<file path="src/rtl/cpu_mem_arbiter_pkg.sv">
// rtl/cpu_mem_arbiter_pkg.sv - shared CPU types and constants for the memory arbiter
package cpu_mem_arbiter_pkg;

    localparam int AW_DEFAULT = 5;
    localparam int DW_DEFAULT = 8;

    localparam logic [2:0] PHASE_FETCH  = 3'd0;
    localparam logic [2:0] PHASE_RETIRE = 3'd7;

    typedef enum logic [1:0] {
        IDLE    = 2'd0,
        DBG_ACC = 2'd1,
        DBG_ACK = 2'd2
    } arb_state_t;

endpackage

</file>
<file path="src/rtl/cpu_mem_arbiter.sv">
// rtl/cpu_mem_arbiter.sv - shares one memory port between the CPU and a debug/loader requester
module cpu_mem_arbiter
    import cpu_mem_arbiter_pkg::*;
#(
    parameter int AW = AW_DEFAULT,
    parameter int DW = DW_DEFAULT
) (
    input  logic          clk,
    input  logic          rst,
    input  logic [2:0]    cpu_phase,
    input  logic          cpu_halt,
    input  logic          cpu_rd,
    input  logic          cpu_wr,
    input  logic [AW-1:0] cpu_addr,
    input  logic [DW-1:0] cpu_wdata,
    output logic          cpu_stall,
    input  logic          dbg_req,
    input  logic          dbg_we,
    input  logic [AW-1:0] dbg_addr,
    input  logic [DW-1:0] dbg_wdata,
    output logic          dbg_ack,
    output logic [DW-1:0] dbg_rdata,
    output logic [AW-1:0] mem_addr,
    output logic [DW-1:0] mem_wdata,
    output logic          mem_rd,
    output logic          mem_wr,
    input  logic [DW-1:0] mem_rdata
);

    arb_state_t    state;
    logic          token;
    logic          token_eff;
    logic          grant;
    logic [DW-1:0] rdata_q;

    // A halted CPU never retires, so halt stands in for the token.
    assign token_eff = token | cpu_halt;
    assign grant     = !rst && (state == IDLE) && dbg_req && token_eff &&
                       ((cpu_phase == PHASE_FETCH) || cpu_halt);
    assign cpu_stall = !rst && (grant || (state != IDLE));
    assign dbg_ack   = !rst && (state == DBG_ACK);

    // Read data arrives during the ack cycle; forward it so it is valid with dbg_ack.
    assign dbg_rdata = (dbg_ack && !dbg_we) ? mem_rdata : rdata_q;

    always_comb begin
        mem_addr  = cpu_addr;
        mem_wdata = cpu_wdata;
        mem_rd    = cpu_rd;
        mem_wr    = cpu_wr;
        case (state)
            DBG_ACC: begin
                mem_addr  = dbg_addr;
                mem_wdata = dbg_wdata;
                mem_rd    = !dbg_we;
                mem_wr    = dbg_we;
            end
            DBG_ACK: begin
                mem_addr  = dbg_addr;
                mem_wdata = dbg_wdata;
                mem_rd    = 1'b0;
                mem_wr    = 1'b0;
            end
            default: ;
        endcase
        if (rst) begin
            mem_rd = 1'b0;
            mem_wr = 1'b0;
        end
    end

    always_ff @(posedge clk) begin
        if (rst) begin
            state   <= IDLE;
            token   <= 1'b1;
            rdata_q <= '0;
        end else begin
            case (state)
                IDLE:    if (grant) state <= DBG_ACC;
                DBG_ACC: state <= DBG_ACK;
                DBG_ACK: begin
                    state <= IDLE;
                    if (!dbg_we) rdata_q <= mem_rdata;
                end
                default: state <= IDLE;
            endcase

            if (cpu_halt)
                token <= 1'b1;
            else if (grant)
                token <= 1'b0;
            else if ((cpu_phase == PHASE_RETIRE) && !cpu_stall)
                token <= 1'b1;
        end
    end

endmodule

</file>
<file path="config.mk">
export PLATFORM = asap7
export DESIGN_NAME = cpu_mem_arbiter
export DESIGN_NICKNAME = d
export VERILOG_FILES = /design/src/rtl/cpu_mem_arbiter_pkg.sv /design/src/rtl/cpu_mem_arbiter.sv
export SDC_FILE = /design/constraint.sdc
export NUM_CORES = 1
export LEC_CHECK = 0
export BUFFER_PORTS_ARGS = -buffer_cell BUFx2_ASAP7_75t_R
export CAP_MARGIN = 15
export CORE_MARGIN = 1.5
export CORE_UTILIZATION = 45
export CORNER = TC
export DETAILED_ROUTE_END_ITERATION = 8
export PLACE_DENSITY = 0.86
export REMOVE_ABC_BUFFERS = 1
export SLEW_MARGIN = 20
export SYNTH_ARGS = -nofsm -noshare
export SYNTH_HDL_FRONTEND = slang
export SYNTH_SLANG_ARGS = --single-unit
</file>
<file path="constraint.sdc">
# times in ps, capacitances in fF
create_clock -name clk -period 465 [get_ports clk]
set_input_delay 93 -clock clk [delete_from_list [all_inputs] [get_ports clk]]
set_output_delay 93 -clock clk [all_outputs]
set_load 5 [all_outputs]
</file>
; Word-level counts from Yosys, hierarchy flattened
; Cells that the tools add are included.
[totals]
register_bits = 11
input_bits = 44
out_inout_bits = 25
word_cells = 40
[op_classes]
n_eq_ne = 4
mux = 11
bitwise_logic = 2
reduce_logical = 20
[op_table]
columns = cell, n
row1 = $mux W8, 2
row2 = $logic_and A1 B1 Y1, 8
row3 = $mux W5, 1
row4 = $mux W1, 4
row5 = $pmux W1 S2, 2
row6 = $pmux W2 S2, 1
row7 = $reduce_bool A2 Y1, 2
row8 = $reduce_or A2 Y1, 2
row9 = $eq A3 B3 Y1 const B, 1
row10 = $logic_not A1 Y1, 3
row11 = $logic_not A3 Y1, 1
row12 = $eq A2 B1 Y1 const B, 1
row13 = $eq A2 B2 Y1 const B, 1
row14 = $logic_not A2 Y1, 1
row15 = $logic_or A1 B1 Y1, 2
row16 = $mux W2, 1
row17 = $ne A2 B2 Y1 const B, 1
row18 = $reduce_and A2 Y1, 1
row19 = $not A1 Y1, 1
row20 = $or A1 B1 Y1, 1

; Longest topological paths before layout
; Gate-level depths: netlist of the first run.
[logic_depth]
ltp_word = 11
depth_mapped = 7
mapped_depth_nobuf = 4

; Least setup slack after synthesis of the first run
; No wires, ideal clock.
[synth_timing]
kind = in2out
from = input port dbg_we
to = output port dbg_rdata[5]
arrival_time_ps = 231.2
t_required_ps = 372.0
path_slack_ps = 140.8
stages = 6
path_buffers = 2
path_cell_list = OR2x2 > OR3x1 > BUFx6f > BUFx12f > NAND2x1 > OA21x2
[synth_via]
elab_chain_cells = 3
[synth_rtl]
columns = element, line
row1 = "start, declared", cpu_mem_arbiter.sv:18  ; input logic dbg_we,
row2 = $logic_not A1 Y1, --
row3 = $logic_and A1 B1 Y1, cpu_mem_arbiter.sv:44  ; assign dbg_rdata = (dbg_ack && !dbg_we) ? mem_rdata : rdata_q;
row4 = $mux W8, cpu_mem_arbiter.sv:44
row5 = "end, declared", cpu_mem_arbiter.sv:22  ; output logic [DW-1:0] dbg_rdata,
; Every way passes these cells.

; Worst setup path after layout of the first run
[layout_timing]
from = register state[1]
to = output port dbg_rdata[0]
[layout_via]
elab_chain_cells = 4
[layout_rtl]
columns = element, line
row1 = "start, declared", cpu_mem_arbiter.sv:30  ; arb_state_t state;
row2 = "start signal, assigned", cpu_mem_arbiter.sv:74  ; state <= IDLE;
row3 = "start signal, assigned", cpu_mem_arbiter.sv:79  ; IDLE: if (grant) state <= DBG_ACC;
row4 = "start signal, assigned", cpu_mem_arbiter.sv:80  ; DBG_ACC: state <= DBG_ACK;
row5 = $eq A2 B2 Y1, cpu_mem_arbiter.sv:41  ; assign dbg_ack = !rst && (state == DBG_ACK);
row6 = $logic_and A1 B1 Y1, cpu_mem_arbiter.sv:41
row7 = $logic_and A1 B1 Y1, cpu_mem_arbiter.sv:44
row8 = $mux W8, cpu_mem_arbiter.sv:44
; Every way passes these cells.

==> flow_summary.ini, run 1 <==
[status]
outcome = finished, final reports clean

[cts]
cts_root_buffer = BUFx2
postCtsSetupBuffers = 0
cts_resized = 0
cts_tree = done
cts.hold.buffers_added = 0
cts_buffers = 3
htree_levels = 1
clock_path_buffers = 2
clock-sinks = 11
clk_latency_ps = 40
clk_pin_slew_ps = 21

[power]
irDropWorstVdd_mv = 1.73
power_density_nw_per_um2 = 4650
p_total_mw = 0.0812
p_leak_nw = 15.6

[yosys]
postSynthCellCount = 107
ys_ff_latch = 11
yosysWarnings = 1
synth.avg_cell_area_um2 = 0.112
synth_area_um2 = 11.9
yosysSeqAreaShare_pct = 26.9
ys_types = 19

[sta]
post-route-min-period_ps = 408
tightest_slew_ps = 133
max_slew_margin_pct = 58.5
layout_setup_ws_ps = 57.0
hold_viol_final = 0
skew_ps = 2.63
min_period_over_period_pct = 87.7
setup_viol = 0
rsz0062_at_grt = false
max_freq_mhz = 2450
tns_ps = 0
drv_slew = 0

[floorplanning]
ios = 69
dieArea_um2 = 66.4
row_count = 18
initial_core_util_pct = 47.9
die_y_um = 8.15
fp.dieW_um = 8.15
core_um2 = 24.9

[placement]
dp_hpwl_um = 302
dp_slack_ps = 79.2
port_buffers = 68
globalplace.congestion = 0.540

[route]
detail-route-antenna-nets = 0
drc = 0
firstDrtPassIters = 3
drt-total-wl_um = 336
drt_iter0_drc = 18
wire_per_inst_um = 1.61
via_per_inst = 5.69
num_vias = 1189

[critical_path]
crit_chain = OR2x2 -> OR3x1 -> NAND2x1 -> OA21x2 -> BUFx2
r2r-start = state[1]$_SDFFE_PP0P_
worstPathRequired_ps = 372
max_stage_delay_ps = 78
crit_type = reg2out
crit_path_start = state[1]$_SDFFE_PP0P_
cp_slowest_cell = DFFHQNx1
worst-path-max-fanout = 16
cp_top_family = simple AND/OR/NAND/NOR gates
cp-start-kind = flop
cp_num_buf_inv = 1
end_kind = output pin
cp.arrival_ps = 315

[hold_path]
holdCritPathClass = reg2reg
min_from = rdata_q[3]$_SDFFE_PP0P_

[cells_and_area]
layout.nets = 218
synthToLayoutAreaGrowth_pct = 46.3
fillers = 151
layout-drive-gt1-share_pct = 60.7
antennaDiodeCount = 0

[global_routing]
first_global_vias = 1200
grt_util_m2_pct = 9.57
global_route.usage.m3_pct = 12.8
gr-total-overflow = 0
top_usage_layer = M3
track_usage_pct = 6.19
grt_max_degree = 17
grt_pass1_wl_um = 539
grtUsagem4_pct = 3.78

[flow_run]
cap_violations = 0
[cells by family after synthesis]
family                    synth area share, %
DFF                                      26.9
xor gates and xnor gates                 2.69
AOI/OAI and AO/OA                        30.4
buffers and inverters                    11.6
and+or+nand+nor                          28.4
[per-layer routing]
layer,up-vias,wire [um]
M7,-,0
M6,0,0
M5,0,49
M4,48,37
M3,87,153
M2,555,95
M1,499,-
[final timing paths]
path	slack, ps	to	cells past startpoint
worst max-delay path	57	dbg_rdata[0]	5
worst min register to register	68	rdata_q[3]$_SDFFE_PP0P_	2
worst max register to register	260	token$_SDFFE_PP1P_	4
worst min-delay path	68	rdata_q[3]$_SDFFE_PP0P_	2
[per-stage QoR]
stage / std cells / instance area [um2] / hold slack [ps] / util [%]
after detailed placement: 205 / 17.2 / 67.9 / 68.9
after floorplan: 101 / 11.2 / 66.5 / -
after CTS: 209 / 17.5 / 67.9 / 70.1
final: 209 / 17.5 / 67.9 / 70.1
after global placement: 205 / 17.2 / 67.4 / 68.9
after global routing: 209 / 17.5 / 67.7 / 70.1
[tightest hold or removal path: stages, from the launching register on]
cell and delay (ps):
DFFHQNx1 55, INVx1 9, AO32x1 19
[state kept, by name, summed over array words and instances, names as in the netlist]
name     count
rdata_q      8
token        1
state        2
[synth_stat cells]
| cell | instances | area share, % |
|---|---|---|
| BUFx6f | 2 | 2.4 |
| OR3x1 | 1 | 0.73 |
| OR4x1 | 3 | 2.6 |
| AND4x1 | 2 | 1.7 |
| INVx1 | 14 | 5.1 |
| AOI21x1 | 1 | 0.98 |
| XOR2x2 | 1 | 1.3 |
| XNOR2x2 | 1 | 1.3 |
| DFFHQNx1 | 11 | 27 |
| AO21x1 | 14 | 10 |
| AND2x2 | 18 | 13 |
| OR2x2 | 1 | 0.73 |
| AO32x1 | 8 | 7.8 |
| BUFx12f | 1 | 2.2 |
| OA21x2 | 12 | 10 |
| AO22x1 | 1 | 1.1 |
| BUFx2 | 3 | 1.8 |
| NAND2x1 | 10 | 7.3 |
| AND3x1 | 3 | 2.2 |
[where the power goes]
group	leakage [nW]	internal, mW	switching, mW
registers	2.41	0.0287	0.000652
logic	13.0	0.0165	0.0171
clock network	0.273	0.00871	0.00954
total	15.6	0.0539	0.0273
[cell type report]
class | instances | area [um2] | share of cell area, %
inverters | 14 | 0.612 | 3.51
repair buffers | 68 | 4.96 | 28.4
flip-flops and latches | 11 | 3.21 | 18.4
clock buffers | 4 | 0.292 | 1.67
well taps | 36 | 1.05 | 6.01
multi-input cells | 76 | 7.35 | 42.1
[layout by cell type, fill, tap and decap left out, types with 3 or more instances in the layout]
cell	instances
AND2x2	18
AND3x1	3
AO21x1	14
AO32x1	8
BUFx2	72
DFFHQNx1	11
INVx1	14
NAND2x1	10
OA21x2	12
OR4x1	3
Power figures use the tool's default switching activity.
==> run 2: changes to the inputs <==
Settings changed: ABC_AREA from default to 1.
==> run 2 against run 1 <==
Effect of this change: core utilization unchanged; first-iteration DRC count increased by 50%; synthesized cell count rose by 0.93%; count of clock-buffer cells in the layout did not move; combinational power decreased by 3%.
==> flow_summary.ini, run 2 <==
[critical_path]
cp.arrival_ps = 312
r2r_setup_slack_ps = 275
crit_path_start = state[1]$_SDFFE_PP0P_
cp-start-kind = flop
r2r_end = rdata_q[5]$_SDFFE_PP0P_
cp-endpoint = mem_addr[3]
worst-path-max-fanout = 15
worstPathRequired_ps = 372
r2r-start = state[0]$_SDFFE_PP0P_
end_kind = output pin
r2r_cells = 5
crit_type = reg2out

[yosys]
synth_top_cell_by_area = DFFHQNx1
synth-compound-area-share_pct = 29.9
ys_types = 20
synth-simple-area-share_pct = 30.2
synth_top_area_share_pct = 26.9
postSynthCellCount = 108
yosysMostFrequentCell = AO21x1
yosysSeqAreaShare_pct = 26.9
yosys.area_share.adder_pct = 0
yosysWarnings = 1
synthArstFlopShare_pct = 0
ys_ff_latch = 11
synth_common_cells = AO21x1, AND2x2, INVx1, NOR2x1, DFFHQNx1
synth_ff_type = DFFHQNx1
synth_xor_area_share_pct = 0
synth_area_leaders = DFFHQNx1, AO21x1, AND2x2, NOR2x1, AO32x1
synth_area_um2 = 11.9
synth.avg_cell_area_um2 = 0.111
synth_comb_area_leader = simple AND/OR/NAND/NOR gates

[route]
num_vias = 1196
wl_m2_um = 98
detail-route-antenna-nets = 0
drt_iter0_drc = 27
wl_m3_um = 143
m4WireLength_um = 33
drc = 0
wire_per_inst_um = 1.55
via_per_inst = 5.67
drt-total-wl_um = 328
firstDrtPassIters = 2

[cells_and_area]
top_register = rdata_q
antennaDiodeCount = 0
fin_area_um2 = 17.5
largest_reg_flops = 8
layout_common_cells = BUFx2, AO21x1, INVx1, AND2x2, NOR2x1
synthToLayoutAreaGrowth_pct = 46.3
reg_top3 = rdata_q (8), state (2), token (1)
final_util_pct = 70.1
final_common_cell = BUFx2
layout.nets = 220
layout-drive-gt1-share_pct = 53.7
fin_cells = 211

[cts]
htree_levels = 1
clock_path_buffers = 2
cts.hold.buffers_added = 0
clk_pin_slew_ps = 22
cts_tree = done
clock-sinks = 11
postCtsSetupBuffers = 0
cts_root_buffer = BUFx2
cts_buffers = 3
clk_latency_ps = 41
cts_resized = 0

[sta]
rsz0062_at_grt = false
setup_viol = 0
drv_slew = 0
min_period_over_period_pct = 87.1
hold_viol_final = 0
max_freq_mhz = 2470
max_slew_margin_pct = 58.5
skew_ps = 3.43
post-route-min-period_ps = 405
tns_ps = 0
layout_setup_ws_ps = 60.0
tightest_slew_ps = 133

[flow_run]
cap_violations = 0

[hold_path]
holdCritPathClass = reg2reg

[placement]
dp_hpwl_um = 294
dpl_cell_area_um2 = 17.2
dp_slack_ps = 63.7
port_buffers = 68
dp_cells = 207
globalplace.congestion = 0.493

[global_routing]
track_usage_pct = 6.05
grt_pass1_wl_um = 526
first_global_vias = 1196
gr-total-overflow = 0
grt_max_degree = 17

[floorplanning]
initial_core_util_pct = 47.9
row_count = 18
dieArea_um2 = 66.4
core_um2 = 24.9
ios = 69
fp.dieW_um = 8.15
die_y_um = 8.15

[power]
comb_power_share_pct = 40.9
power_density_nw_per_um2 = 4580
seq_power_share_pct = 36.5
p_sw_mw = 0.0273
swShare_pct = 34.2
p_leak_nw = 15.5
p_int_mw = 0.0526
clockPowerShare_pct = 22.6
irDropWorstVdd_mv = 2.33

[status]
outcome = finished, final reports clean
[run 2: cell count changes in the layout (fill, tap and decap cells not counted), moves of 2 or more]
cell,before,now
NOR2x2,0,2
NAND2x1,10,4
AND4x1,2,0
NOR2x1,0,12
OAI21x1,0,2
AND2x2,18,15
AO21x2,0,2
AOI21x1,1,3
OA21x2,12,1
OR4x1,3,0
AO21x1,14,20
[run 2: layer usage]
metal | up-vias | GRT usage (%) | share of wire (%)
M5 | 0 | 4.59 | 16
M2 | 566 | 10.3 | 30
M3 | 88 | 11.6 | 44
M4 | 49 | 3.48 | 10
M1 | 493 | - | -
M6 | 0 | 0 | 0
M7 | - | 0 | 0
[run 2: final cells by class]
type,count,area (um2)
Inverter,17,0.787
Sequential cell,11,3.21
Timing Repair Buffer,68,4.96
Clock buffer,4,0.292
Multi-Input combinational cell,75,7.17
Tap cell,36,1.05
Fill cell,170,7.46
[run 2: power by group through the flow]
stage	Clock (mW)	Sequential [mW]	Combinational (mW)
3_3_place_gp	0	0.0303	0.0325
2_1_floorplan	0	0.0302	0.0201
3_5_place_dp	0	0.0303	0.0329
4_1_cts	0.0186	0.0292	0.0330
5_1_grt	0.0198	0.0292	0.0341
6_report	0.0181	0.0292	0.0327
[run 2: worst min-delay path by stage]
| stage | slack, ps | cells past startpoint | endpoint | startpoint |
|---|---|---|---|---|
| final | 67 | 2 | rdata_q[0]$_SDFFE_PP0P_ | rdata_q[0]$_SDFFE_PP0P_ |
| after global routing | 68 | 2 | rdata_q[1]$_SDFFE_PP0P_ | rdata_q[1]$_SDFFE_PP0P_ |
| after CTS | 67 | 2 | rdata_q[0]$_SDFFE_PP0P_ | rdata_q[0]$_SDFFE_PP0P_ |
| after detailed placement | 67 | 2 | rdata_q[0]$_SDFFE_PP0P_ | rdata_q[0]$_SDFFE_PP0P_ |
| after global placement | 67 | 2 | rdata_q[7]$_SDFFE_PP0P_ | rdata_q[7]$_SDFFE_PP0P_ |
| after floorplan | 66 | 2 | rdata_q[0]$_SDFFE_PP0P_ | rdata_q[0]$_SDFFE_PP0P_ |
[run 2: critical path: stages (launching register included)]
cell      delay, ps
DFFHQNx1         69
INVx1            23
NOR2x1           26
NOR2x2           36
INVx1            48
AO21x2           38
BUFx2            27
[run 2: logic make-up (layout without fill, tap and decap cells)]
| family | Yosys count | after routing |
|---|---|---|
| DFF | 11 | 11 |
| buffers and inverters | 22 | 89 |
| AOI/OAI and AO/OA | 36 | 36 |
| and+or+nand+nor | 39 | 39 |
[run 2: per-stage QoR]
step                      hold slack [ps]  total power [mW]
after global routing                 68.4            0.0830
after detailed placement             67.5            0.0632
after global placement               66.7            0.0628
final                                67.3            0.0799
after floorplan                      65.8            0.0503
after CTS                            67.3            0.0807
==> run 3: changes to the inputs <==
Settings changed: CORE_MARGIN 1.5 to 1, MAX_ROUTING_LAYER from default to M5.
==> run 3 against run 2 <==
Effect of this change: clock skew shrank 0.66 ps; global-route usage grew 2.9 points; worst hold slack gained 0.15 ps; non-clock buffer count is the same; critical path depth is the same; die area shrank 23%; first-iteration DRC count grew 33%; count of clock-buffer cells in the layout is the same; cell count is the same; core utilization grew 0.75 points; sequential cell count is the same; combinational power is essentially flat; critical endpoint unchanged; largest power group unchanged; highest routed layer unchanged.
==> flow_summary.ini, run 3 (same netlist as run 2, synthesis figures left out) <==
[placement]
port_buffers = 68
dp_hpwl_um = 264
globalplace.congestion = 0.555

[cts]
cts.hold.buffers_added = 0
cts_root_buffer = BUFx2
clock_path_buffers = 2
cts_buffers = 3
postCtsSetupBuffers = 0
clk_pin_slew_ps = 19
cts_resized = 0
clk_latency_ps = 40
clock-sinks = 11
htree_levels = 1
cts_tree = done

[cells_and_area]
layout-drive-gt1-share_pct = 53.7
largest_reg_flops = 8
top_register = rdata_q
antennaDiodeCount = 0
seq_area_um2 = 3.21
final_common_cell = BUFx2
final_util_pct = 70.8
layout.nets = 220
multi_input_area_um2 = 7.17
reg_top3 = rdata_q (8), state (2), token (1)
fillers = 159
layout_common_cells = BUFx2, AO21x1, INVx1, AND2x2, NOR2x1
synthToLayoutAreaGrowth_pct = 46.3

[critical_path]
cp-start-kind = flop
cp_top_family = buffers and inverters
end_kind = output pin
crit_top_cell = INVx1
cp.arrival_ps = 308
worstPathRequired_ps = 372
worst-path-max-fanout = 15
cp_slowest_cell = DFFHQNx1
max_stage_delay_ps = 69
cp_num_buf_inv = 3
crit_chain = INVx1 -> NOR2x1 -> NOR2x2 -> INVx1 -> AO21x2 -> BUFx2
crit_type = reg2out

[sta]
min_period_over_period_pct = 86.3
tns_ps = 0
tightest_slew_ps = 133
max_freq_mhz = 2490
drv_slew = 0
post-route-min-period_ps = 401
max_slew_margin_pct = 58.6
rsz0062_at_grt = false
setup_viol = 0
skew_ps = 2.77
hold_viol_final = 0

[power]
power_density_nw_per_um2 = 4550
irDropWorstVdd_mv = 2.10
p_total_mw = 0.0794
p_leak_nw = 15.5

[route]
drt_iter0_drc = 36
firstDrtPassIters = 2
wl_m2_um = 90
wl_m3_um = 134
via_per_inst = 5.62
drc = 0
m4WireLength_um = 23
num_vias = 1186
detail-route-antenna-nets = 0
wire_per_inst_um = 1.38
drt-total-wl_um = 292

[global_routing]
first_global_vias = 1254
track_usage_pct = 8.96
grt_max_degree = 17
gr-total-overflow = 0
grt_pass1_wl_um = 459

[floorplanning]
fp.dieW_um = 7.15
initial_core_util_pct = 48.4
ios = 69
die_y_um = 7.15
dieArea_um2 = 51.1
core_um2 = 24.7
row_count = 18

[flow_run]
cap_violations = 0

[status]
outcome = finished, final reports clean

[hold_path]
holdCritPathClass = reg2reg
run 3: final timing paths:
kind                                 from                 endpoint  slack, ps  cells after the start
setup / recovery    state[1]$_SDFFE_PP0P_              mem_addr[3]         64                      6
hold reg to reg   rdata_q[1]$_SDFFE_PP0P_  rdata_q[1]$_SDFFE_PP0P_         67                      2
hold / removal    rdata_q[1]$_SDFFE_PP0P_  rdata_q[1]$_SDFFE_PP0P_         67                      2
setup reg to reg    state[0]$_SDFFE_PP0P_  rdata_q[6]$_SDFFE_PP0P_        275                      5
run 3: tightest hold or removal path: cells and delay by family (launching register included):
| kind | cells | cell delay, ps |
|---|---|---|
| AO/OA/AOI/OAI | 1 | 19 |
| buffers and inverters | 1 | 9 |
| flip-flops | 1 | 54 |
run 3: routing by layer:
metal	up-vias	track usage, %	share of wire [%]
M6	0	-	0
M3	99	14.0	46
M7	-	-	0
M1	493	-	-
M5	0	4.82	15
M4	48	2.40	7.9
M2	546	12.5	31
run 3: stage by stage:
| step | instance area, um2 | cells | hold WS [ps] | setup WS (ps) |
|---|---|---|---|---|
| floorplan | 11.2 | 103 | 65.8 | 115 |
| global placement | 17.2 | 207 | 66.8 | 69.6 |
| detailed placement | 17.2 | 207 | 67.8 | 65.7 |
| CTS | 17.5 | 211 | 67.7 | 62.6 |
| global route | 17.5 | 211 | 69.9 | 49.6 |
| finish | 17.5 | 211 | 67.4 | 63.6 |
run 3: cell type report:
class / count / area share [%]
Clock buffer: 4 / 1.67
Timing Repair Buffer: 68 / 28.4
Inverter: 17 / 4.51
Sequential cell: 11 / 18.4
Tap cell: 36 / 6.01
Multi-Input combinational cell: 75 / 41.1
run 3: where the power goes:
part	internal (mW)	switching, mW	leakage, nW
Sequential	0.0287	0.000537	2.41
Combinational	0.0153	0.0174	12.8
Clock	0.00871	0.00888	0.273
